===== config.mk =====
export PLATFORM = asap7
export DESIGN_NAME = perf_counter_bank
export DESIGN_NICKNAME = d
export VERILOG_FILES = /design/src/rtl/perf_counter_bank.sv
export SDC_FILE = /design/constraint.sdc
export NUM_CORES = 1
export LEC_CHECK = 0
export ABC_AREA = 1
export BUFFER_PORTS_ARGS = -buffer_cell BUFx2_ASAP7_75t_R
export CORE_ASPECT_RATIO = 1.5
export CORE_MARGIN = 1
export CORE_UTILIZATION = 60
export CORNER = TC
export CTS_CLUSTER_DIAMETER = 15
export CTS_CLUSTER_SIZE = 10
export DETAILED_ROUTE_END_ITERATION = 6
export PLACE_DENSITY = 0.79
export SLEW_MARGIN = 20
export SYNTH_ARGS = -nofsm -noshare
export SYNTH_HDL_FRONTEND = slang
export SYNTH_SLANG_ARGS = --single-unit
export TNS_END_PERCENT = 50

===== constraint.sdc =====
# times in ps, capacitances in fF
create_clock -name clk -period 816 [get_ports clk]
set_input_delay 81.6 -clock clk [delete_from_list [all_inputs] [get_ports clk]]
set_output_delay 81.6 -clock clk [all_outputs]
set_load 3 [all_outputs]

===== src/rtl/perf_counter_bank.sv =====
// perf_counter_bank
//   Bank of NUM_CH independent event counters feeding the LED / seven-segment
//   display path. Each channel counts its event strobe when the global gate is
//   open and it is not masked off by a pipeline stall. Counters either wrap or
//   saturate. Each channel has a sticky overflow flag and a snapshot shadow
//   register. One registered 32-bit display word is selected from the
//   pass-through data, a live counter or a snapshot copy.
//
// Ports
//   clk        system clock, all state on the rising edge
//   rst        synchronous active-high reset, overrides every other input
//   data_in    32-bit pass-through display word
//   event_in   per-channel event strobes (NUM_CH)
//   gate       global count enable
//   stall      pipeline stall, applied to channels whose STALL_MASK bit is set
//   sat_mode   0 = wrap, 1 = saturate at all-ones
//   clear      zero all counters and overflow flags (shadows are kept)
//   snap       copy all live counters into their shadows
//   show_snap  counter selects read shadows instead of live counters
//   select     0 = data_in, k in 1..NUM_CH = channel k-1, anything else = 0
//   data_out   registered display word, counters zero-extended
//   overflow   sticky per-channel overflow flags

// One counter channel: live count, shadow copy and sticky overflow.
module perf_counter_lane #(
    parameter int CNT_W = 32
) (
    input  logic             clk,
    input  logic             rst,
    input  logic             inc,
    input  logic             sat_mode,
    input  logic             clear,
    input  logic             snap,
    output logic [CNT_W-1:0] cnt,
    output logic [CNT_W-1:0] shadow,
    output logic             ovf
);
    localparam logic [CNT_W-1:0] CNT_MAX = '1;

    logic [CNT_W-1:0] cnt_q, cnt_d;
    logic [CNT_W-1:0] shadow_q, shadow_d;
    logic             ovf_q, ovf_d;

    always_comb begin
        cnt_d    = cnt_q;
        ovf_d    = ovf_q;
        // Shadow always captures the value held before this edge's update,
        // so a same-cycle clear or increment does not leak into it.
        shadow_d = snap ? cnt_q : shadow_q;
        if (clear) begin
            // Clear wins over a same-cycle increment.
            cnt_d = '0;
            ovf_d = 1'b0;
        end else if (inc) begin
            if (cnt_q == CNT_MAX) begin
                cnt_d = sat_mode ? CNT_MAX : '0;
                ovf_d = 1'b1;
            end else begin
                cnt_d = cnt_q + 1'b1;
            end
        end
    end

    always_ff @(posedge clk) begin
        if (rst) begin
            cnt_q    <= '0;
            shadow_q <= '0;
            ovf_q    <= 1'b0;
        end else begin
            cnt_q    <= cnt_d;
            shadow_q <= shadow_d;
            ovf_q    <= ovf_d;
        end
    end

    assign cnt    = cnt_q;
    assign shadow = shadow_q;
    assign ovf    = ovf_q;
endmodule

module perf_counter_bank #(
    parameter int                NUM_CH     = 4,
    parameter int                CNT_W      = 32,
    parameter logic [NUM_CH-1:0] STALL_MASK = '0,
    parameter int                SEL_W      = 4
) (
    input  logic              clk,
    input  logic              rst,
    input  logic [31:0]       data_in,
    input  logic [NUM_CH-1:0] event_in,
    input  logic              gate,
    input  logic              stall,
    input  logic              sat_mode,
    input  logic              clear,
    input  logic              snap,
    input  logic              show_snap,
    input  logic [SEL_W-1:0]  select,
    output logic [31:0]       data_out,
    output logic [NUM_CH-1:0] overflow
);
    logic [NUM_CH-1:0][CNT_W-1:0] cnt;
    logic [NUM_CH-1:0][CNT_W-1:0] shadow;
    logic [NUM_CH-1:0]            inc;
    logic [31:0]                  data_out_q, data_out_d;

    assign inc = event_in & {NUM_CH{gate}} & ~({NUM_CH{stall}} & STALL_MASK);

    for (genvar i = 0; i < NUM_CH; i++) begin : g_lane
        perf_counter_lane #(.CNT_W(CNT_W)) u_lane (
            .clk      (clk),
            .rst      (rst),
            .inc      (inc[i]),
            .sat_mode (sat_mode),
            .clear    (clear),
            .snap     (snap),
            .cnt      (cnt[i]),
            .shadow   (shadow[i]),
            .ovf      (overflow[i])
        );
    end

    // Display mux: select 0 passes data_in, 1..NUM_CH picks a channel,
    // out-of-range selects show zero.
    always_comb begin
        data_out_d = '0;
        if (select == '0) begin
            data_out_d = data_in;
        end else begin
            for (int i = 0; i < NUM_CH; i++) begin
                if (select == SEL_W'(i + 1)) begin
                    data_out_d[CNT_W-1:0] = show_snap ? shadow[i] : cnt[i];
                end
            end
        end
    end

    always_ff @(posedge clk) begin
        if (rst) data_out_q <= '0;
        else     data_out_q <= data_out_d;
    end

    assign data_out = data_out_q;
endmodule


==> impl_summary.md, run 1 <==
Status
The run finished with clean final reports.

Cells and area
The repair_antennas step left the layout with diodes totalling 0. Once layout is complete, the utilization of the core stands at 62.7%. The final non-filler cell total is 2338.

At the end of the flow, the number of nets in the layout was approximately 2200. The layout cell share with drive strength beyond 1 is between 20 and 25%. Fill cells in the final layout number 2279. From synthesis to final layout, the design area changed by 3.61%. After routing the design area is about 280 um^2.

Critical path
The worst setup path is captured at a register. The sort of element at the start of the critical path is a register. The critical register-to-register path endpoint is g_lane[2].u_lane.cnt[19].

The depth of the worst register-to-register path is 7. The cell at the slowest stage of the critical path is NOR3x1. Among cell families on the critical path, the largest total delay comes from simple AND/OR/NAND/NOR gates. Data on the critical path arrives at its endpoint at approximately 440 ps. The reg-to-reg critical path startpoint is g_lane[2].u_lane.cnt[24]. The worst-path maximum fanout is 21. The critical path goes through NOR2x1 -> NAND3x1 -> NOR2x1 -> NAND2x2 -> NOR3x1 -> NOR2x1 -> AOI21x1. At the worst endpoint, the required time is 881 ps. By instance count, the cell type seen most on the critical path is NOR2x1.

For this run, the slowest stage of the critical path takes between 90 and 100 ps. By startpoint and endpoint, the worst setup path is classified as register to register. Setup slack on the worst reg-to-reg path comes out at 441 ps.

The buffering stage count on the worst path with inverters included is 0. Tracing the worst setup path back leads to its startpoint at g_lane[2].u_lane.cnt[24].

Worst hold path
The worst hold-check path type is input port to register. For hold timing, the worst endpoint is data_out[15]. The startpoint of the lowest-slack hold path is data_in[15]. The number of cells on the worst hold path is 3.

STA
The total count of max-transition violations in the final report is 0. The least setup slack across all paths after layout is around 440 ps. Clock skew on the completed layout was measured at slightly above 8 ps. The final-layout setup total negative slack is 0 ps.

The final-report hold violation count was 0. At the pin with the least slew margin, the transition time is around 220 ps. The routed design could run at a clock period as short as 375 ps. For this run, the top clock speed supported by timing is 2670 MHz.

The part of the cycle the worst path needs is 46.0%. Hold timing on the final database bottoms out at a slack of 20.3 ps. The number of failing setup endpoints in the final timing report is 0. Setup repair after global routing left no endpoint under its margin. In this run the tightest slew margin relative to its limit is 29.8%.

CTS
The level count of the clock H-tree is 2. The CTS root buffer is BUFx8. Clock latency on the worst-skew pair, taken at its later pin, is 88 ps.

The CTS sink count is slightly below 300. The number of buffers inserted for hold repair after clock tree synthesis is 0. The clock transition at the register clock pins on the worst setup and hold paths after CTS is between 10 and 15 ps. The count of cells resized by post-cts repair is 0.

The TritonCTS clock tree is done. In this run, CTS created clock tree buffers numbering 35. Counting along the longest clock path gives a buffer depth of 3.

After clock tree synthesis, the setup repair step added 0 buffers.

Routing
Dividing the detail-routed wire length by the instance count gives 2.39 um. After detailed routing, the number of vias per cell comes to between 7 and 8. The number of iterations in the first detailed-routing pass is 4. The total routed wirelength is ~5600 um. The routed layout has 17800 vias. The detailed router's first-iteration violation count is 448.

The number of DRC violations after detailed routing is 0. The number of nets with antenna violations after detailed routing is 0.

Pwr
Combinational logic is responsible for ~7.5% of the overall power. The clock network is responsible for approximately 47% of the overall power. Across the VDD grid, the largest voltage drop is 1380 uV. For this design the ratio of total power to cell area is 3550 nW/um^2. The internal power consumption is 0.755 mW. In this run the static leakage power is 240 nW. The total power draw is 0.977 mW. The power spent charging and discharging nets is 0.222 mW. Of the total power, the share spent switching nets is a little under a quarter. The sequential group share of total power is 45.3%.

Place
Timing analysis after detailed placement gives a worst setup slack of about 370 ps. The number of instances in the placed design is 2293. The routability-driven placement congestion ratio is 0.595. Summed over all nets, the half-perimeter wirelength after detailed placement is 4050 um. The instance area after placement is 262 um^2. Input and output buffers added on the ports amount to 82.

Die
The floorplan step defined a die boundary enclosing about 530 um^2. The die is ~19 um wide. For this configuration, the core starts out at a cell density of around three fifths. The core footprint is about 440 um^2.

From bottom edge to top edge, the die measures 27.8 um. The I/O pin count is 84. The row count is 95.

Yosys
In this run, synthesis produced a sequential element count of 292. Of all flip-flops after synthesis, the portion carrying an async set or reset was 0%. The leading register cell type out of synthesis is DFFHQNx1. Averaged over all synthesized cells, the footprint is 0.120 um^2. The cell type contributing the most total cell area after synthesis is DFFHQNx1. For this run, the number of Yosys warnings is 1.

The count of mapped cells out of synthesis is 2210. The post-synthesis cell type count is 36. The cell area that synthesis handed to floorplanning was about 270 um^2. Sorting the synthesized cells by area gives the leading types as DFFHQNx1 (32%), NOR2x1 (10%), NAND2x1 (7.8%). Synthesis produced a netlist with a net count of 2258.

The share of the Yosys chip area taken by registers is about a third. Summed over its instances, the top area cell type makes up 32.1% of the synthesized netlist area.

GRT
The first global-routing pass estimated around 8600 um of wire. The global routing usage summed across all routing layers is 12.6%. The largest net degree at the start of global routing is between 100 and 150. The remaining global-route overflow is 0.

The via count of the first global-routing pass is 16400.

Flow run
The max-capacitance violation count is 0.
-- worst max-delay path by stage --
stage	endpoint	slack, ps	depth (start not counted)
floorplan	g_lane[1].u_lane.cnt[10]	531	7
finish	g_lane[2].u_lane.cnt[19]	441	7
global route	g_lane[2].u_lane.cnt[2]	430	7
global placement	data_out[17]	374	5
CTS	g_lane[2].u_lane.cnt[2]	444	7
detailed placement	data_out[17]	370	5
-- layout by cell type (no fill, tap or decap), drive strengths merged, types with 32 or more instances in the layout --
cell    Yosys  routed
NOR2      340     340
DFFHQN    292     292
INV       285     285
NAND2     251     251
AOI21     149     149
AO21      143     143
BUF       195     132
OA211     130     130
OA21       68      68
NAND3      66      66
AND3       60      60
AND2       42      42
AO22       32      32
-- area by class of cell --
cell class,count,area (um^2),share of cell area (%)
clock buffer,37,11.1,4.05
clock inverter,1,0.321,0.117
tap,190,5.54,2.01
inverter,285,12.6,4.59
sequential,292,85.1,31.0
multi-input combinational,1438,152,55.1
timing repair buffer,95,8.75,3.18
-- synthesized netlist by cell type (32+ instances only) --
cell type	number
NOR2x1	318
DFFHQNx1	292
INVx1	278
NAND2x1	237
AOI21x1	149
AO21x1	143
BUFx2	131
OA211x2	130
OA21x2	68
NAND3x1	62
AND3x1	60
BUFx3	47
AND2x2	40
AO22x1	32
-- worst min-delay path: cells and delay by family --
kind	cells	cell delay [ps]
AO/OA/AOI/OAI	2	21
buffers and inverters	1	16
-- power groups by stage --
| stage | sequential [mW] | combinational [mW] | clock (mW) |
|---|---|---|---|
| finish | 0.443 | 0.0732 | 0.462 |
| global route | 0.442 | 0.0761 | 0.478 |
| CTS | 0.443 | 0.0711 | 0.463 |
| detailed placement | 0.452 | 0.0707 | 0 |
| global placement | 0.452 | 0.0700 | 0 |
| floorplan | 0.452 | 0.0618 | 0 |
-- kinds of logic after synthesis --
| family | count (synthesis) | share of synthesized area, % |
|---|---|---|
| xor+xnor | 51 | 3.08 |
| compound gates | 567 | 23.5 |
| buf+inv | 480 | 10.8 |
| flops | 292 | 32.1 |
| simple gates | 820 | 30.5 |
-- layer usage --
metal,routed length (um),part of all wire (%),track usage (%)
M2,1960,35,27.4
M3,3060,55,28.9
M4,453,8.1,1.95
M5,120,2.1,2.38
M6,2,0.036,0
M7,0,0,0
-- sequential cells by signal, indices dropped and copies added (netlist names) --
name / cells
g_lane.u_lane.cnt: 128
g_lane.u_lane.shadow: 128
g_lane.u_lane.ovf: 4
data_out: 32
Note: power is estimated with default switching activity, not from simulation.
==> inputs of run 2 (changes only) <==
- CORE_UTILIZATION: 60 -> 57
- clock period: 816 -> 300 ps (I/O delays scaled with it)
==> run 2 against run 1 <==
Sequential share of layout area is 1.7 points lower. Global-route usage decreased by 0.14 points. Clock power increased to 2.7 times the previous value. Combinational power rose to 2.9 times the previous value. Via count increased by 4.9%. Sequential cell count did not move. Count of clock-buffer cells in the layout stayed put. Die area up 4.8%. Core utilization increased by 0.67 points. Largest cell class unchanged. Fmax rose by 30%. Hold slack worse by 16 ps. Clock skew increased by 0.89 ps.
==> impl_summary.md, run 2 (synthesis gave the netlist of run 1 again) <==
GRT
Global routing consumed, on the M4 layer, approximately 2.3% of the routing resources. M3 is the most crowded layer. The global routing usage summed across all routing layers is 12.5%. Entering global routing, the biggest net connects 64 pins. Global routing consumed, on the M2 layer, 26.2% of the routing resources. For this run the aggregate overflow at the end of global routing stands at 0. The first global-routing pass estimated 8920 um of wire. The via count of the first global-routing pass was 17400. In the global route stage, M3 resource usage came out at 29.0%.

STA
Of the available clock period, the critical path in the final layout requires 96.5%. Derived from the worst setup path, the maximum achievable clock frequency is approximately 3500 MHz. Clock skew on the completed layout was measured at between 9 and 10 ps.

The worst-margin pin slew is between 100 and 150 ps. Once routing completed, OpenROAD measured the worst setup slack at about 11 ps. Headroom to the max-slew limit came out at 64.4%. Setup total negative slack on the finished layout was measured at 0 ps.

The total count of max-transition violations in the final report was 0. The final-report hold violation count is 0. The routed design could run at a clock period as short as between 200 and 300 ps. Setup repair after global routing left no endpoint under its margin. Setup violations remaining at the end of the flow were counted as 0.

Routing
For this run, design rule violations remaining after detail routing come to 0. The number of iterations in the first detailed-routing pass is 4. In this run the remaining antenna-violating nets after routing total 0.

For this block, the routed nets add up to 5770 um of wire. The wire length per cell after detailed routing is 2.28 um. The detailed router finished its first iteration with 468 violations. Detailed routing inserted a total of 18700 vias. In the routed layout, each cell is associated on average with a via count of 7.38.

Worst hold path
In this run the worst hold path is classified as input port to register. The number of cells on the worst hold path is 4.

CTS
The CTS root buffer is BUFx8. The clock latency at the later pin of the worst-skew pair is 89 ps. Counting along the longest clock path gives a buffer depth of 3. TritonCTS built the clock tree.

The clock tree synthesis step divided the H-tree into 2 levels. The CTS sink count is 292. Clock-pin slew was measured on the worst setup and hold paths at approximately 11 ps. The number of clock buffers added by TritonCTS is 35. Post-CTS timing repair inserted 0 buffers for setup.

Die
The die covers 558 um^2. The y dimension of the die is about 28 um. The starting density of the core is 57.8%. From left edge to right edge, the die measures approximately 20 um.

The row count is 97. The core footprint is between 400 and 500 um^2. For this design the top-level I/O count stands at between 80 and 90.

Place
The instance area after placement is 277 um^2. Once detailed placement completed, the half-perimeter wirelength came to 4370 um. At the end of routability-driven placement, the weighted congestion stood at between 0.6 and 0.7. The count of input and output buffers is 82. Timing analysis after detailed placement gives a worst setup slack of 12.3 ps. The number of instances in the placed design is 2455.

Status
The run finished with clean final reports.

Critical path
The capturing element type of the critical path is a register. The signal arrival time at the worst endpoint is 367 ps. Of all nets on the critical path, the largest fanout is 9. Together, buffers and inverters on the worst path number 1. Traced cell by cell, the critical path runs through NOR2x1 -> NAND2x1 -> NOR2x2 -> NAND3x2 -> NOR2x2 -> BUFx6f -> AOI21x1 -> AOI21x1. For the worst setup path, the data required time is 378 ps. In this run the number of cells on the critical path is 8. The critical path class is register to register. The cell class contributing the biggest share of worst-path delay is simple AND/OR/NAND/NOR gates.

The highest cell delay on the worst timing path is about 71 ps. The depth of the worst register-to-register path is 8. STA classifies the critical path startpoint as a register.

The worst reg-to-reg setup slack is 11 ps. Among all stages on the critical path, the largest delay is contributed by DFFHQNx1.

Pwr
The maximum vdd ir drop is 4060 uV. Summing internal, switching and leakage power gives 2.67 mW. Summed over all cells, the static leakage comes to 272 nW. In this run the power density over the cells is approximately 9200 nW/um^2.

Cells and area
The area of all placed cells without fillers is 291 um^2. The final non-filler cell total is 2528. The number of diodes added for antenna fixing is 0. The final net count is 2381.

The layout overhead on the synthesized area is 9.61%. Summing all flip-flop and latch instances after layout gives 85.2 um^2. After filler insertion, the fill cell instance count of the layout stands at 2338.

The library cells used most frequently in the layout, excluding fill and tap cells, are NOR2x1 (318), DFFHQNx1 (291), INVx1 (277). Summing all multi-input logic gate instances after layout gives 152 um^2. The library cell used most frequently in the layout, excluding fill and tap cells, is NOR2x1. The post-route netlist has 28.8% of its cells at a drive strength greater than 1.

Flow run
The max-capacitance violation count is 0.
## run 2: cell types whose count changed in the layout (fill, tap and decap cells not counted), sizes merged
| cell | before | now |
|---|---|---|
| BUF | 132 | 318 |
## run 2: timing repair
action,4_1_cts,5_1_grt
hold endpoints to repair,13,0
gates resized for setup,0,1
endpoints found under the setup margin,0,4
hold buffers,35,0
## run 2: power breakdown
group / internal (mW) / total, mW / switching [mW] / leakage [nW]
sequential: 1.19 / 1.20 / 0.00830 / 64.7
combinational: 0.0875 / 0.215 / 0.127 / 190
clock: 0.783 / 1.25 / 0.470 / 17.7
total: 2.06 / 2.67 / 0.605 / 272
## run 2: final timing paths
check	endpoint	startpoint
max	g_lane[3].u_lane.cnt[28]	g_lane[3].u_lane.cnt[14]
min	data_out[1]	data_in[1]
max reg2reg	g_lane[3].u_lane.cnt[28]	g_lane[3].u_lane.cnt[14]
min reg2reg	g_lane[1].u_lane.ovf	g_lane[1].u_lane.ovf
## run 2: routing by layer
layer	wire (um)	part of all wire, %
M2	1970	34
M3	3180	55
M4	480	8.3
M5	130	2.3
M6	4	0.069
M7	0	0
## run 2: area by class of cell
class	count	area share, %
clock buffers	37	3.83
clock inverters	1	0.110
inverters	285	4.34
multi-input cells	1438	52.1
flip-flops and latches	292	29.3
well taps	194	1.94
repair buffers	281	8.44
## run 2: through the flow
stage	util, %	hold WS, ps
after detailed placement	60.3	55.0
final	63.3	4.29
after global placement	60.3	53.8
after floorplan	-	38.7
after CTS	63.3	0.316
after global routing	63.3	0.729
## run 2: worst reg2reg max path, stage by stage (launching register included)
cell and delay, ps:
DFFHQNx1 71, NOR2x1 31, NAND2x1 30, NOR2x2 26
NAND3x2 28, NOR2x2 31, BUFx6f 31, AOI21x1 20
AOI21x1 12
==> inputs of run 3 (changes only) <==
==> constraint.sdc (replaced) <==
# times in ps, capacitances in fF
create_clock -name clk -period 300 [get_ports clk]
set_input_delay 60 -clock clk [delete_from_list [all_inputs] [get_ports clk]]
set_output_delay 60 -clock clk [all_outputs]
set_load 3 [all_outputs]
==> run 3 against run 2 <==
Count of clock-buffer cells in the layout unchanged. Sequential share of layout area increased by 0.052 points. Clock power is essentially flat. Wire length down 0.59%. Setup slack got worse by 0.57 ps. Register-to-register slack about the same. First-iteration DRC count decreased by 6.8%. Global-route usage barely moved. Die area unchanged. Clock skew down 0.16 ps. Critical path depth stayed put. Hold slack improved by 13 ps. Critical path type unchanged. Critical endpoint is now g_lane[2].u_lane.cnt[2]. Largest power group unchanged.
==> impl_summary.md, run 3 (synthesis gave the netlist of run 1 again) <==
CTS
Counting the buffers created by CTS gives 35. The longest clock path from root to sink contains 3 buffers. For the worst-skew pair, the clock arrives at the later sink with an insertion delay of just under 90 ps. The post-CTS repair timing setup buffer count is 0.

The level count of the clock H-tree is 2. TritonCTS built the clock tree. The CTS root buffer is BUFx8.

The CTS sink count is 292. Clock-pin slew was measured on the worst setup and hold paths at 11 ps.

STA
Setup repair after global routing left no endpoint under its margin. The number of failing setup endpoints in the final timing report is 0. The final-layout worst hold slack is ~17 ps. The part of the cycle the worst path needs is 96.7%. The relative slew slack is a little under a quarter.

The final-report hold violation count is 0. Clock skew on the completed layout was measured at 8.96 ps. In the final timing run, aggregate negative setup slack is 0 ps. For the pin with the worst max-slew slack, the measured transition is 245 ps. Subtracting the final worst setup slack from the clock period gives between 200 and 300 ps. Based on the critical path, the design can be clocked at up to ~3400 MHz. The total count of max-transition violations in the final report is 0.

GRT
Entering global routing, the biggest net connects around 120 pins. The via count of the first global-routing pass came to between 15000 and 20000. After global routing the overflow that remains totals 0.

Global routing used around 13% of the available tracks across all layers. The wire length of the first global-routing pass is 8970 um.

Worst hold path
In this run the most critical hold path is launched from data_in[29]. The worst hold path was traced through 4 stages. The worst hold path terminates at data_out[29].

The path class of the tightest hold or removal check is input port to register.

Routing
The M2 layer wirelength in the final routing is between 1500 and 2000 um. The wire length per cell after detailed routing is 2.28 um. The number of iterations in the first detailed-routing pass is 4. The M3 wire length is approximately 3100 um. For this run, design rule violations remaining after detail routing come to 0.

In the detailed route, the total length drawn on M4 is 528 um. The detailed router's first-iteration violation count is 436. The number of nets with antenna violations after detailed routing is 0. After detailed routing, the number of vias per cell comes to 7.35. Detailed routing inserted a total of ~18000 vias. The total routed wirelength is ~5700 um.

Critical path
The worst reg-to-reg setup slack is 10 ps. Traced cell by cell, the critical path runs through NOR2x1 -> NAND2x1 -> NOR2x1 -> NAND2x1 -> NOR3x1 -> BUFx3 -> INVx1 -> AOI21x1. STA classifies the critical path startpoint as a register. The reg-to-reg critical path startpoint is g_lane[2].u_lane.cnt[13]. The critical register-to-register path endpoint is g_lane[2].u_lane.cnt[2]. For this design, the slowest cell found on the critical path is DFFHQNx1.

Counting cells, the worst reg-to-reg path comes to 8. The data required time at the worst endpoint is 376 ps. STA classifies the critical path endpoint as a register. For this run, the slowest stage of the critical path takes 79 ps. The setup path with the least slack is of type register to register. The signal arrival time at the worst endpoint is 366 ps. The worst-path maximum fanout is 13.

Cells and area
The leading cell type in the layout, fill and taps excluded is NOR2x1. In the layout the commonest cells are NOR2x1 (318), DFFHQNx1 (290), INVx1 (277). Once layout is complete, the utilization of the core stands at a little over three fifths. The layout overhead on the synthesized area is 9.44%. For this run, the post-layout net count is approximately 2400.

0 antenna diodes ended up in the layout. The layout cell share with drive strength beyond 1 is 28.5%. The area of all placed cells without fillers is 291 um^2.

Pwr
The static leakage is 273 nW. In this run the power density over the cells is 9190 nW/um^2. The total power draw is 2.67 mW.

The maximum vdd ir drop is 3900 uV.

Die
Row generation in the floorplan step produced 97 rows. The die covers 558 um^2. The I/O pin count is 84. For this configuration, the core starts out at a cell density of 57.8%.

Measured along the y axis, the die boundary spans 28.4 um. After floorplanning, the core was sized to cover 460 um^2. In this run the horizontal extent of the chip is 19.6 um.

Status
The flow ran to the end, and the final reports show no timing, DRC or antenna violations.

Place
The placed instances occupy a cell area of 278 um^2. Detailed placement finished with a half-perimeter wire length of 4330 um. The count of input and output buffers is 82. The routability-driven placement congestion ratio is 0.600.

Flow run
Across the run, the number of max-cap violations was 0.
run 3: cell count changes in the layout (fill, tap and decap cells not counted), sizes merged:
| cell | before | now |
|---|---|---|
| BUF | 318 | 306 |
run 3: metrics by stage:
step	std cells	setup slack (ps)
6_report	2516	10.0
5_1_grt	2516	1.91
4_1_cts	2516	5.58
3_5_place_dp	2466	-2.95
3_3_place_gp	2466	1.75
2_1_floorplan	2210	18.3
run 3: what timing repair did:
action	in CTS	in global routing
gates resized for setup	0	2
hold endpoints to repair	8	0
endpoints found under the setup margin	0	7
hold buffers	12	0
run 3: cell type report:
class	count	area, um^2
inverters	285	12.6
clock inverters	1	0.321
flip-flops and latches	292	85.2
multi-input cells	1438	152
well taps	194	5.66
fillers	2309	169
repair buffers	269	24.1
clock buffers	37	11.1
run 3: critical path, delay by kind of cell (launching register included):
kind                   cells  cell delay [ps]
AOI/OAI and AO/OA          1               12
and+or+nand+nor            5              121
buffers and inverters      2               61
DFF                        1               79
run 3: routing by layer:
layer	GRT usage, %	vias to the layer above	part of all wire [%]
M1	-	7349	-
M2	26.7	10100	34
M3	28.8	938	55
M4	2.42	71	9.2
M5	2.25	0	2.1
M6	0	0	0
M7	0	-	0
run 3: worst max-delay path by stage:
stage,start,end,slack (ps),cells after the start
after detailed placement,gate,g_lane[1].u_lane.cnt[25],-3,10
final,g_lane[2].u_lane.cnt[13],g_lane[2].u_lane.cnt[2],10,8
after floorplan,g_lane[1].u_lane.cnt[2],g_lane[1].u_lane.cnt[10],18,7
after global routing,g_lane[1].u_lane.cnt[15],g_lane[1].u_lane.cnt[19],2,8
after global placement,gate,g_lane[3].u_lane.ovf,2,6
after CTS,g_lane[1].u_lane.cnt[16],g_lane[1].u_lane.cnt[15],6,8
run 3: where the power goes:
part | switching [mW] | internal (mW) | total [mW]
sequential | 0.00833 | 1.19 | 1.20
clock | 0.472 | 0.783 | 1.26
combinational | 0.126 | 0.0862 | 0.213
total | 0.607 | 2.06 | 2.67
